## config.mk

```make
export PLATFORM = ihp-sg13g2
export DESIGN_NAME = rx_edge_sampler
export DESIGN_NICKNAME = d
export VERILOG_FILES = /design/src/rtl/uart_rx_pkg.sv /design/src/rtl/rx_bit_sync.sv /design/src/rtl/rx_edge_sampler.sv
export SDC_FILE = /design/constraint.sdc
export NUM_CORES = 1
export LEC_CHECK = 0
export BUFFER_PORTS_ARGS = -buffer_cell sg13g2_buf_2
export CORE_AREA = 18 18 81 84
export CTS_CLUSTER_DIAMETER = 80
export DETAILED_ROUTE_END_ITERATION = 10
export DIE_AREA = 0 0 99 102
export PLACE_DENSITY = 0.8
export RECOVER_POWER = 100
export SLEW_MARGIN = 15
export SYNTH_ARGS = -nofsm -noshare
export SYNTH_HDL_FRONTEND = slang
export SYNTH_HIERARCHICAL = 1
export SYNTH_SLANG_ARGS = --single-unit
export TNS_END_PERCENT = 10
```

## constraint.sdc

```tcl
create_clock -name clk -period 3 [get_ports clk]
set_input_delay 0.6 -clock clk [delete_from_list [all_inputs] [get_ports clk]]
set_output_delay 0.6 -clock clk [all_outputs]
set_load 0.005 [all_outputs]
```

## src/rtl/uart_rx_pkg.sv

```systemverilog
// Shared constants for the UART receive path: legal oversampling ratios,
// line levels and frame lengths, plus the prescale legality check.
package uart_rx_pkg;

  localparam int unsigned PRESCALE_8  = 8;
  localparam int unsigned PRESCALE_16 = 16;
  localparam int unsigned PRESCALE_32 = 32;

  localparam logic IDLE_LEVEL = 1'b1;
  localparam logic START_BIT  = 1'b0;
  localparam logic STOP_BIT   = 1'b1;

  localparam int unsigned FRAME_BITS_NO_PAR = 10;
  localparam int unsigned FRAME_BITS_PAR    = 11;

  function automatic logic prescale_legal(input int unsigned p);
    return (p == PRESCALE_8) || (p == PRESCALE_16) || (p == PRESCALE_32);
  endfunction

endpackage

```

## src/rtl/rx_bit_sync.sv

```systemverilog
// Multi-flop synchroniser for an asynchronous single-bit line; resets to the
// idle line level so a reset never looks like a start bit.
module rx_bit_sync
  import uart_rx_pkg::*;
#(
  parameter int SYNC_STAGES = 2
) (
  input  logic clk,
  input  logic rst,
  input  logic async_i,
  output logic sync_o
);

  logic [SYNC_STAGES-1:0] chain_q;
  logic [SYNC_STAGES-1:0] chain_d;

  always_comb chain_d = {chain_q[SYNC_STAGES-2:0], async_i};

  always_ff @(posedge clk) begin
    if (rst) chain_q <= {SYNC_STAGES{IDLE_LEVEL}};
    else     chain_q <= chain_d;
  end

  assign sync_o = chain_q[SYNC_STAGES-1];

endmodule

```

## src/rtl/rx_edge_sampler.sv

```systemverilog
// UART receive oversampling front end: synchronises rx, counts edges per bit
// and bits per frame, and majority-votes three mid-bit samples into one bit.
module rx_edge_sampler
  import uart_rx_pkg::*;
#(
  parameter int PRESCALE_W  = 6,
  parameter int BIT_CNT_W   = 4,
  parameter int SYNC_STAGES = 2
) (
  input  logic                  clk,
  input  logic                  rst,
  input  logic                  rx_in,
  input  logic [PRESCALE_W-1:0] prescale,
  input  logic [BIT_CNT_W-1:0]  frame_bits,
  input  logic                  cnt_en,
  input  logic                  dat_samp_en,
  output logic                  rx_sync,
  output logic [PRESCALE_W-1:0] edge_cnt,
  output logic [BIT_CNT_W-1:0]  bit_cnt,
  output logic                  bit_done,
  output logic                  sampled_bit,
  output logic                  sample_valid
);

  logic [PRESCALE_W-1:0] prescale_q, prescale_d;
  logic [PRESCALE_W-1:0] edge_cnt_q, edge_cnt_d;
  logic [BIT_CNT_W-1:0]  bit_cnt_q, bit_cnt_d;
  logic [PRESCALE_W-1:0] mid;
  logic v0_q, v0_d, v1_q, v1_d;
  logic arm_q, arm_d;
  logic sampled_q, sampled_d;
  logic valid_q, valid_d;
  logic wrap, samp_en, at_v0, at_v1, at_vote;

  rx_bit_sync #(.SYNC_STAGES(SYNC_STAGES)) u_rx_sync (
    .clk     (clk),
    .rst     (rst),
    .async_i (rx_in),
    .sync_o  (rx_sync)
  );

  function automatic logic majority3(input logic a, input logic b, input logic c);
    return (a & b) | (a & c) | (b & c);
  endfunction

  always_comb begin
    mid     = prescale_q >> 1;
    wrap    = (edge_cnt_q == prescale_q - PRESCALE_W'(1));
    samp_en = cnt_en & dat_samp_en;
    at_v0   = (edge_cnt_q == mid - PRESCALE_W'(1));
    at_v1   = (edge_cnt_q == mid);
    at_vote = (edge_cnt_q == mid + PRESCALE_W'(1));

    prescale_d = prescale_q;
    edge_cnt_d = edge_cnt_q;
    bit_cnt_d  = bit_cnt_q;
    v0_d       = v0_q;
    v1_d       = v1_q;
    arm_d      = arm_q;
    sampled_d  = sampled_q;
    valid_d    = 1'b0;

    if (!cnt_en) begin
      prescale_d = prescale_legal(32'(prescale)) ? prescale : PRESCALE_W'(PRESCALE_8);
      edge_cnt_d = '0;
      bit_cnt_d  = '0;
      arm_d      = 1'b0;
    end else begin
      if (wrap) begin
        edge_cnt_d = '0;
        bit_cnt_d  = (bit_cnt_q == frame_bits - BIT_CNT_W'(1)) ? '0 : bit_cnt_q + BIT_CNT_W'(1);
      end else begin
        edge_cnt_d = edge_cnt_q + PRESCALE_W'(1);
      end
      // arm_q remembers that both earlier votes of this bit were captured
      if (at_v0) begin
        arm_d = samp_en;
        if (samp_en) v0_d = rx_sync;
      end
      if (at_v1) begin
        arm_d = arm_q & samp_en;
        if (samp_en) v1_d = rx_sync;
      end
      if (at_vote) begin
        arm_d = 1'b0;
        if (samp_en && arm_q) begin
          sampled_d = majority3(v0_q, v1_q, rx_sync);
          valid_d   = 1'b1;
        end
      end
    end
  end

  always_ff @(posedge clk) begin
    if (rst) begin
      prescale_q <= PRESCALE_W'(PRESCALE_8);
      edge_cnt_q <= '0;
      bit_cnt_q  <= '0;
      v0_q       <= 1'b0;
      v1_q       <= 1'b0;
      arm_q      <= 1'b0;
      sampled_q  <= IDLE_LEVEL;
      valid_q    <= 1'b0;
    end else begin
      prescale_q <= prescale_d;
      edge_cnt_q <= edge_cnt_d;
      bit_cnt_q  <= bit_cnt_d;
      v0_q       <= v0_d;
      v1_q       <= v1_d;
      arm_q      <= arm_d;
      sampled_q  <= sampled_d;
      valid_q    <= valid_d;
    end
  end

  assign edge_cnt     = edge_cnt_q;
  assign bit_cnt      = bit_cnt_q;
  assign bit_done     = cnt_en & wrap;
  assign sampled_bit  = sampled_q;
  assign sample_valid = valid_q;

endmodule

```

* After elaboration in Yosys (flattened, before gate mapping)
Index checks and enable logic that the tools add are counted.
Cells by class: add/sub/neg operators 6, eq/ne operators 8, mux-type cells 5, bitwise gates (word level) 10, reduce and logical (&&, ||, !) cells 11
Operator list (number):
- 6-bit equality test | 3
- 3-bit AND reduction | 3
- 3-bit OR reduction | 3
- 5-bit by 1-bit adder with 6-bit output, second input constant | 1
- 6-bit by 1-bit adder with 6-bit output, second input constant | 1
- 1-bit bitwise AND | 6
- 6-bit by 4-bit equality test with 1-bit output, second input constant | 1
- 6-bit by 5-bit equality test with 1-bit output | 1
- 6-bit by 5-bit equality test with 1-bit output, second input constant | 1
- 6-bit equality test, second input constant | 1
- 6-bit 2-to-1 mux | 1
- 5-bit by 1-bit subtractor with 6-bit output, second input constant | 1
- 6-bit by 1-bit subtractor with 6-bit output, second input constant | 1
- 4-bit by 1-bit adder with 4-bit output, second input constant | 1
- 4-bit equality test | 1
- 4-bit 2-to-1 mux | 1
- 4-bit by 1-bit subtractor with 4-bit output, second input constant | 1
- 1-bit 2-to-1 mux | 3
- 1-bit logical OR | 2
- 1-bit NOT | 2
- 1-bit bitwise OR | 2
- 2-bit nonzero test | 1
- 2-bit OR reduction | 1
- 1-bit logical AND | 1
Storage, ports and cells: flip-flop bits (word level) 23, input bits 15, output and inout bits 14, word-level logic and storage cells 49

* Depth between registers and ports, before layout
Gate-level depths: netlist (run 1).
depth after elaboration 4, depth in mapped cells 6, mapped depth without buffers 6

* Modules after synthesis
The synthesis (run 1) kept the hierarchy.
Modules (own cells, without submodules):
- rx_edge_sampler | times used 1, cells an instance 123, area each 1935.8 µm², seq. area each 881.8 µm²
- rx_bit_sync | times used 1, cells an instance 5, area each 123.4 µm², seq. area each 98.0 µm²

* Worst setup path before layout (run 1)
Ideal clock, no wire load.
path kind register to output, start register edge_cnt_q[4], in the netlist edge_cnt[4], end output port bit_done, data arrival time 0.863 ns, data required time 2.400 ns, slack 1.537 ns, cell stages (with the launch flop) 5, path buffers 0, path through dfrbpq_1 -> xnor2_1 -> nand3b_1 -> a221oi_1 -> and2_1
On the way: cells in the longest elaborated chain, start to end 2
RTL lines:
- start, declared | line rx_edge_sampler.sv:26 | logic [PRESCALE_W-1:0] edge_cnt_q, edge_cnt_d;
- start signal, assigned | line rx_edge_sampler.sv:106 | edge_cnt_q <= edge_cnt_d;
- 6-bit equality test | line rx_edge_sampler.sv:48 | wrap = (edge_cnt_q == prescale_q - PRESCALE_W'(1));
- 1-bit bitwise AND | line rx_edge_sampler.sv:118 | assign bit_done = cnt_en & wrap;
- end, declared | line rx_edge_sampler.sv:20 | output logic bit_done,
Every way passes these cells.

* Worst setup path after layout (run 1)
Same ends and word-level chain as after synthesis.

==> impl_metrics.tcl, run 1 <==
set metrics [dict create \
    ys_ff_latch 20 \
    fin_hold_ws_ns 0.294 \
    grt_usage_pct 5.44 \
    antenna_cells 0 \
    dp.cells 176 \
    final.period_utilization_pct 63.5 \
    hp-class "reg2reg" \
    areaGrowthSynthToFinish_pct 20.2 \
    worst_slack_ns 1.10 \
    post_drt_via_cell_ratio 5.40 \
    worstPathMaxFanout 8 \
    syn_area_per_cell_um2 16.1 \
    cts-root-buf "buf_2" \
    r2r-end "bit_cnt[2]" \
    pwr-share-clk_pct 18.6 \
    power_frac_comb_pct 5.3 \
    r2r_cells 5 \
    io_pins 29 \
    hold-path-endpoint "u_rx_sync/chain_q[1]" \
    ys_types 25 \
    overflow 0 \
    synth.cell_area_um2 2060 \
    clock_path_buffers 2 \
    gp_congestion 0.509 \
    wl_per_cell_um 20.0 \
    maxSlewViolCount 0 \
    finalCoreUtilization_pct 61.7 \
    fp.dieH_um 102 \
    std_cell_rows 17 \
    cts_resized 0 \
    drive_gt1_share_pct 9.94 \
    portBuffers 28 \
    seq_area_frac_synth_pct 47.6 \
    nNetsFinal 198 \
    drc_errors 0 \
    final-hold-violation-count 0 \
    endpoint_kind "output pin" \
    critPathRequiredTime_ns 2.40 \
    whs_path_depth 1 \
    p_leak_nw 103 \
    ant_nets 0 \
    setup_viol 0 \
    postCtsSetupRepairBufs 0 \
    antenna_found_initial 0 \
    maxSlewHeadroom_pct 84.9 \
    internal-power_mw 0.400 \
    synthCells 128 \
    hp-start "u_rx_sync/chain_q[0]" \
    drt-initial-drc-count 63 \
    drt_pre_antenna_iters 4 \
    max_freq_mhz 525 \
    core_area_um2 4010 \
    crit_arrival_ns 1.30 \
    critPathKind "reg2out" \
    clock_skew_ns 0.00777 \
    outcome "finished clean" \
    via_count 978 \
    dpl-instance-area_um2 2460 \
    finalPower_mw 0.470 \
    max_cap_viol_count 0 \
    rsz0062_at_grt "false" \
    tns_ns 0 \
    routed_wl_um 3610 \
    period_minus_slack_ns 1.90 \
    numCtsBuffers 5 \
    worst_pin_slew_ns 0.379 \
    slowest_delay_ns 0.35 \
    cts.sinks 20 \
    rrSetupSlack_ns 1.61 \
    htreeDepth 2 \
    switchingPower_mw 0.0700 \
    fanout_violations 0 \
    grt_pass1_vias 948 \
    cp-start-kind "register" \
    irDropWorstVdd_mv 8.96 \
    fp.dieW_um 99 \
    cts_tree "done" \
    yosys_warnings 4 \
    stdcell_count 181 \
    final_area_um2 2470 \
    slowest_stage "a221oi_1" \
    grt_pass1_wl_um 5900 \
    tap_cells 0 \
    switching_share_pct 14.9 \
    powerDensity_nw_per_um2 190 \
    grt_max_degree 9 \
    postCtsHoldBufs 0 \
    die_area_um2 10100 \
    clkTransAtPathRegs_ns 0.06 \
    dp_hpwl_um 2950 \
    initial_core_util_pct 51.4 \
    pwr-share-seq_pct 76.1 \
    clock_latency_ns 0.19 \
    r2r-start "edge_cnt[4]" \
    place_ws_ns 1.30 \
    crit_chain "xnor2_1, nand3b_1, a221oi_1, and2_1, buf_1" \
]
power groups by stage:
stage	registers, mW	logic, mW	clock network [mW]
6_report	0.357	0.0250	0.0874
5_1_grt	0.356	0.0283	0.104
4_1_cts	0.357	0.0254	0.0912
3_5_place_dp	0.363	0.0253	0
3_3_place_gp	0.363	0.0243	0
2_1_floorplan	0.363	0.0133	0
cell type report:
type	count	area (um2)
multi-input cells	102	1040
flip-flops and latches	20	980
clock buffers	5	45.4
tie cells	20	145
repair buffers	31	247
inverters	3	16.3
fillers	230	1530
synth_stat cells:
master | instances | area, um2
xor2_1 | 8 | 116
a22oi_1 | 5 | 54.2
nand3_1 | 6 | 54.4
nand2_1 | 6 | 43.5
a21oi_1 | 7 | 63.5
buf_1 | 1 | 7.26
nor2_2 | 1 | 10.9
and2_1 | 6 | 54.4
dfrbpq_1 | 20 | 980
nor2_1 | 10 | 72.6
tiehi | 2 | 14.5
o21ai_1 | 8 | 72.6
and3_1 | 1 | 12.7
or3_1 | 1 | 12.7
mux2_1 | 3 | 54.4
nor3_1 | 7 | 63.5
nand4_1 | 3 | 32.7
nor4_1 | 1 | 10.9
or2_1 | 4 | 36.3
nand2b_1 | 8 | 72.6
xnor2_1 | 6 | 87.1
nand3b_1 | 3 | 38.1
a221oi_1 | 1 | 14.5
nor2b_1 | 7 | 63.5
inv_1 | 3 | 16.3
layout by cell type (no fill, tap or decap), drive strengths merged, types with 3 or more instances in the layout:
master	n
nand2b	8
a22oi	5
and2	6
nand2	6
xor2	8
nand4	3
nor3	7
mux2	3
a21oi	7
buf	36
nand3b	3
xnor2	6
nor2b	7
tiehi	20
inv	3
dfrbpq	20
nor2	11
o21ai	8
nand3	6
or2	4
cells by family after synthesis:
logic type	share of synthesized area [%]
AND/OR/NAND/NOR	28.1
AO/OA/AOI/OAI	9.95
flip-flops	47.6
XOR/XNOR	9.87
buffers and inverters	1.15
multiplexers	2.64
other	0.705
worst max-delay path: cells and delay by family, from the launching register on:
kind,cells,cell delay [ns]
xor gates and xnor gates,1,0.13
DFF,1,0.28
AOI/OAI and AO/OA,1,0.35
buffers and inverters,1,0.08
and+or+nand+nor,2,0.28
flip-flops by register name, indices dropped and copies added, names as in the netlist:
signal             cells
edge_cnt               6
bit_cnt                4
prescale_q             3
u_rx_sync/chain_q      2
arm_q                  1
sample_valid           1
sampled_bit            1
v0_q                   1
v1_q                   1
how the worst max path moves through the flow:
stage	start	end	slack, ns	cells past startpoint
after floorplan	edge_cnt[4]	bit_done	1.54	4
after global routing	edge_cnt[4]	bit_done	0.94	5
after detailed placement	edge_cnt[4]	bit_done	1.30	5
final	edge_cnt[4]	bit_done	1.10	5
after CTS	edge_cnt[4]	bit_done	1.07	5
after global placement	edge_cnt[4]	bit_done	1.36	5
routing by layer:
| layer | vias up | global-route usage [%] | routed length, um | share of wire [%] |
|---|---|---|---|---|
| Metal1 | 543 | - | - | - |
| Metal3 | 21 | 6.99 | 1320 | 36 |
| Metal5 | - | 0 | 0 | 0 |
| Metal4 | 0 | 0 | 78 | 2.2 |
| Metal2 | 414 | 15.7 | 2220 | 61 |
No activity file was read; power rests on OpenSTA's default activity.
==> run 2: changes to the inputs <==
--- a/config.mk
+++ b/config.mk
@@ -6,11 +6,11 @@
 export NUM_CORES = 1
 export LEC_CHECK = 0
 export BUFFER_PORTS_ARGS = -buffer_cell sg13g2_buf_2
-export CORE_AREA = 18 18 81 84
+export CORE_MARGIN = 18
+export CORE_UTILIZATION = 48
 export CTS_CLUSTER_DIAMETER = 80
 export DETAILED_ROUTE_END_ITERATION = 10
-export DIE_AREA = 0 0 99 102
-export PLACE_DENSITY = 0.8
+export PLACE_DENSITY = 0.76
 export RECOVER_POWER = 100
 export SLEW_MARGIN = 15
 export SYNTH_ARGS = -nofsm -noshare
==> constraint.sdc (replaced) <==
create_clock -name clk -period 1.59 [get_ports clk]
set_input_delay 0.318 -clock clk [delete_from_list [all_inputs] [get_ports clk]]
set_output_delay 0.318 -clock clk [all_outputs]
set_load 0.005 [all_outputs]
==> run 2 against run 1 <==
Final area rose by 0.29%. Wire length fell by 0.97%. Flip-flop and latch count did not move. Combinational power rose by 86%. Clock-buffer cell count did not move. Power rose by 89%.
==> impl_metrics.tcl, run 2 (synthesis gave the netlist of run 1 again) <==
set metrics [dict create \
    powerDensity_nw_per_um2 357 \
    io_pins 29 \
    clock_latency_ns 0.19 \
    pwr-share-seq_pct 76.1 \
    worst_pin_slew_ns 0.282 \
    clock_skew_ns 0.00172 \
    endpoint_kind "output pin" \
    areaGrowthSynthToFinish_pct 20.5 \
    wl_metal4_um 25 \
    dp_hpwl_um 2860 \
    multi_input_area_um2 1040 \
    wl_per_cell_um 19.6 \
    nNetsFinal 199 \
    via_count 974 \
    grt_pass1_wl_um 5950 \
    fin_hold_ws_ns 0.293 \
    final-hold-violation-count 0 \
    critPathKind "reg2out" \
    initial_core_util_pct 49.5 \
    drt-initial-drc-count 96 \
    die_area_um2 10300 \
    internal-power_mw 0.754 \
    wl_metal3_um 1560 \
    postCtsSetupRepairBufs 0 \
    antenna_found_initial 0 \
    final.period_utilization_pct 89.8 \
    power_frac_comb_pct 5.3 \
    tap_cells 0 \
    pwr-share-clk_pct 18.7 \
    setup_viol 0 \
    fanout_violations 0 \
    numCtsBuffers 5 \
    register_area_um2 980 \
    hp-class "in2reg" \
    switching_share_pct 14.9 \
    antenna_cells 0 \
    period_minus_slack_ns 1.43 \
    cts_tree "done" \
    max_cap_viol_count 0 \
    ant_nets 0 \
    highest-signal-layer "Metal4" \
    switchingPower_mw 0.132 \
    cts_resized 0 \
    layout_common_cells "dfrbpq_1 (20), tiehi (20), buf_1 (20), buf_2 (17), nor2_1 (10)" \
    dpl-instance-area_um2 2470 \
    gp_congestion 0.507 \
    tns_ns 0 \
    grt_pass1_vias 944 \
    worstPathMaxFanout 8 \
    core_area_um2 4160 \
    maxSlewViolCount 0 \
    routed_wl_um 3580 \
    post_drt_via_cell_ratio 5.35 \
    maxSlewHeadroom_pct 88.8 \
    outcome "finished clean" \
    largest_reg_flops 6 \
    grt_max_degree 9 \
    drt_pre_antenna_iters 4 \
    p_leak_nw 114 \
    drive_gt1_share_pct 9.89 \
    cp-start-kind "register" \
    crit_arrival_ns 1.11 \
    metal2Wirelength_um 1990 \
    finalPower_mw 0.886 \
    cts.sinks 20 \
    fp.dieW_um 102 \
    htreeDepth 2 \
    drc_errors 0 \
    finalCoreUtilization_pct 59.6 \
    postCtsHoldBufs 0 \
    std_cell_rows 17 \
    clkTransAtPathRegs_ns 0.06 \
    overflow 0 \
    max_freq_mhz 701 \
    final_area_um2 2480 \
    grt_usage_pct 5.23 \
    rsz0062_at_grt "false" \
    fp.dieH_um 102 \
    clock_path_buffers 2 \
    cts-root-buf "buf_2" \
    critPathRequiredTime_ns 1.27 \
    irDropWorstVdd_mv 4.73 \
    fillers 235 \
    portBuffers 28 \
]
[run 2: changes by cell type in the layout (fill, tap and decap cells not counted)]
cell   previous run  this run
buf_1            19        20
[run 2: metal layers]
metal	global-route usage (%)	vias up
Metal5	0	-
Metal3	7.88	11
Metal1	-	545
Metal4	0	0
Metal2	13.9	418
[run 2: power groups by stage]
stage	Sequential, mW	Combinational (mW)	Clock, mW
finish	0.674	0.0465	0.166
global route	0.673	0.0528	0.192
CTS	0.674	0.0474	0.171
detailed placement	0.685	0.0473	0
global placement	0.685	0.0454	0
floorplan	0.684	0.0252	0
[run 2: worst paths after layout]
path	start	to	slack (ns)	cells after the start
worst min-delay path	rx_in	u_rx_sync/chain_q[0]	0.29	2
worst max-delay path	edge_cnt[4]	bit_done	0.16	5
worst max register to register	edge_cnt[4]	bit_cnt[3]	0.31	6
worst min register to register	u_rx_sync/chain_q[0]	u_rx_sync/chain_q[1]	0.30	1
[run 2: area by class of cell]
type                            count  share of cell area (%)
Inverter                            3                   0.658
Timing Repair Buffer               32                    10.2
Sequential cell                    20                    39.5
Tie cell                           20                    5.85
Multi-Input combinational cell    102                    42.0
Clock buffer                        5                    1.83
[run 2: metrics by stage]
step                      worst slack (ns)  instances
after floorplan                      0.409        146
after global placement               0.345        177
after detailed placement             0.270        177
after CTS                            0.117        182
after global routing                0.0421        182
final                                0.163        182
[run 2: critical path: stages, from the launching register on]
cell and delay [ns]:
dfrbpq_1 0.29, xnor2_1 0.13, nand3b_1 0.10, a221oi_1 0.19, and2_1 0.13, buf_1 0.08
==> run 3: changes to the inputs <==
--- a/config.mk
+++ b/config.mk
@@ -7,10 +7,10 @@
 export LEC_CHECK = 0
 export BUFFER_PORTS_ARGS = -buffer_cell sg13g2_buf_2
 export CORE_MARGIN = 18
-export CORE_UTILIZATION = 48
+export CORE_UTILIZATION = 53
 export CTS_CLUSTER_DIAMETER = 80
 export DETAILED_ROUTE_END_ITERATION = 10
-export PLACE_DENSITY = 0.76
+export PLACE_DENSITY = 0.8
 export RECOVER_POWER = 100
 export SLEW_MARGIN = 15
 export SYNTH_ARGS = -nofsm -noshare
==> constraint.sdc (replaced) <==
create_clock -name clk -period 1.4 [get_ports clk]
set_input_delay 0.28 -clock clk [delete_from_list [all_inputs] [get_ports clk]]
set_output_delay 0.28 -clock clk [all_outputs]
set_load 0.005 [all_outputs]
==> run 3 against run 2 <==
Non-clock buffer count unchanged. Clock-buffer cell count stayed put. Wire length increased by 4.1%. Clock skew is 0.0029 ns higher. Register-to-register slack worse by 0.16 ns. Worst setup slack worse by 0.074 ns. Sequential share of layout area is 0.061 points higher. Die area down 6.1%. Sequential power rose by 14%. Critical path depth unchanged. Critical path type unchanged. Final cell count unchanged.
==> impl_metrics.tcl, run 3 (synthesis gave the netlist of run 1 again) <==
set metrics [dict create \
    antenna_found_initial 0 \
    internal-power_mw 0.857 \
    register_area_um2 987 \
    cts.sinks 20 \
    hp-class "in2reg" \
    rsz0062_at_grt "false" \
    postCtsHoldBufs 0 \
    fp.dieH_um 98.3 \
    worstPathMaxFanout 8 \
    tns_ns 0 \
    irDropWorstVdd_mv 2.54 \
    fillers 201 \
    drc_errors 0 \
    grt_max_degree 9 \
    drt-initial-drc-count 44 \
    grt_usage_pct 5.82 \
    finalCoreUtilization_pct 66.7 \
    final.period_utilization_pct 93.7 \
    crit_chain "xnor2_1, nand3b_1, a221oi_1, and2_1, buf_2" \
    grtUsagemetal3_pct 8.24 \
    fp.dieW_um 98.3 \
    crit_arrival_ns 1.03 \
    pwr-share-clk_pct 18.3 \
    fin_hold_ws_ns 0.266 \
    max_freq_mhz 762 \
    clock_latency_ns 0.19 \
    portBuffers 28 \
    period_minus_slack_ns 1.31 \
    dpl-instance-area_um2 2470 \
    slowest_delay_ns 0.24 \
    power_frac_comb_pct 5.4 \
    use_metal2_pct 15.7 \
    numCtsBuffers 5 \
    maxSlewViolCount 0 \
    tap_cells 0 \
    drt_pre_antenna_iters 4 \
    critPathKind "reg2out" \
    final_area_um2 2500 \
    wl_per_cell_um 20.5 \
    cts-root-buf "buf_2" \
    gp_congestion 0.498 \
    powerDensity_nw_per_um2 402 \
    final_common_cell "buf_2" \
    worst_pin_slew_ns 0.268 \
    endpoint_kind "output pin" \
    layout_common_cells "buf_2 (21), tiehi (20), dfrbpq_1 (16), buf_1 (16), nor2_1 (10)" \
    grt_busiest_layer "Metal2" \
    slowest_stage "dfrbpq_2" \
    clock_path_buffers 2 \
    areaGrowthSynthToFinish_pct 21.2 \
    critPathRequiredTime_ns 1.12 \
    grt_pass1_vias 994 \
    cts_tree "done" \
    maxSlewHeadroom_pct 89.3 \
    final-hold-violation-count 0 \
    switchingPower_mw 0.147 \
    nNetsFinal 199 \
    overflow 0 \
    switching_share_pct 14.7 \
    grt_pass1_wl_um 6030 \
    dp_hpwl_um 3040 \
    initial_core_util_pct 55.0 \
    multi_input_area_um2 1040 \
    drive_gt1_share_pct 14.3 \
    ant_nets 0 \
    pwr-share-seq_pct 76.3 \
    max_cap_viol_count 0 \
    via_count 986 \
    antenna_cells 0 \
    die_area_um2 9670 \
    outcome "finished clean" \
    io_pins 29 \
    grtUsagemetal4_pct 0.417 \
    routed_wl_um 3720 \
    fanout_violations 0 \
    std_cell_rows 16 \
    setup_viol 0 \
    largest_reg_flops 6 \
    htreeDepth 2 \
    clkTransAtPathRegs_ns 0.06 \
    clock_skew_ns 0.00465 \
    core_area_um2 3740 \
    cp-start-kind "register" \
    post_drt_via_cell_ratio 5.42 \
    p_leak_nw 86.1 \
]
-- run 3: changes by cell type in the layout (fill, tap and decap cells not counted) --
cell	previous run	this run
buf_1	20	16
dfrbpq_1	20	16
dfrbpq_2	0	4
buf_2	17	21
-- run 3: worst max-delay path, delay by kind of cell, from the launching register on --
family          cells  cell delay [ns]
xor+xnor            1             0.10
simple gates        2             0.23
buf+inv             1             0.07
flops               1             0.24
compound gates      1             0.20
-- run 3: worst paths after layout --
| kind | end | cells after the start | slack [ns] | startpoint |
|---|---|---|---|---|
| setup reg to reg | v0_q | 6 | 0.15 | edge_cnt[3] |
| hold / removal | u_rx_sync/chain_q[0] | 2 | 0.27 | rx_in |
| setup / recovery | bit_done | 5 | 0.09 | edge_cnt[4] |
| hold reg to reg | u_rx_sync/chain_q[1] | 1 | 0.29 | u_rx_sync/chain_q[0] |
-- run 3: final cells by class --
| type | instances | share of cell area [%] |
|---|---|---|
| Inverter | 3 | 0.654 |
| Clock buffer | 5 | 1.82 |
| Timing Repair Buffer | 32 | 10.5 |
| Tie cell | 20 | 5.81 |
| Sequential cell | 20 | 39.5 |
| Multi-Input combinational cell | 102 | 41.7 |
-- run 3: repair_timing --
action | in CTS | in global routing
setup buffers | 0 | 0
gates resized for setup | 0 | 4
setup endpoints to repair | 0 | 2
-- run 3: power groups by stage --
stage               clock, mW  sequential, mW  combinational (mW)
floorplan                   0           0.777              0.0286
global placement            0           0.778              0.0521
detailed placement          0           0.778              0.0540
CTS                     0.190           0.766              0.0542
global route            0.216           0.765              0.0605
finish                  0.184           0.767              0.0541
-- run 3: routing by layer --
layer   part of all wire [%]  wire [um]
Metal2                    59       2180
Metal4                   2.3         84
Metal3                    39       1460
Metal5                     0          0
-- run 3: stage by stage --
stage / cells / setup WS [ns] / power (mW)
after global routing: 182 / 0.00483 / 1.04
after global placement: 177 / 0.186 / 0.830
after CTS: 182 / 0.0362 / 1.01
final: 182 / 0.0883 / 1.00
after floorplan: 146 / 0.257 / 0.806
after detailed placement: 177 / 0.130 / 0.832
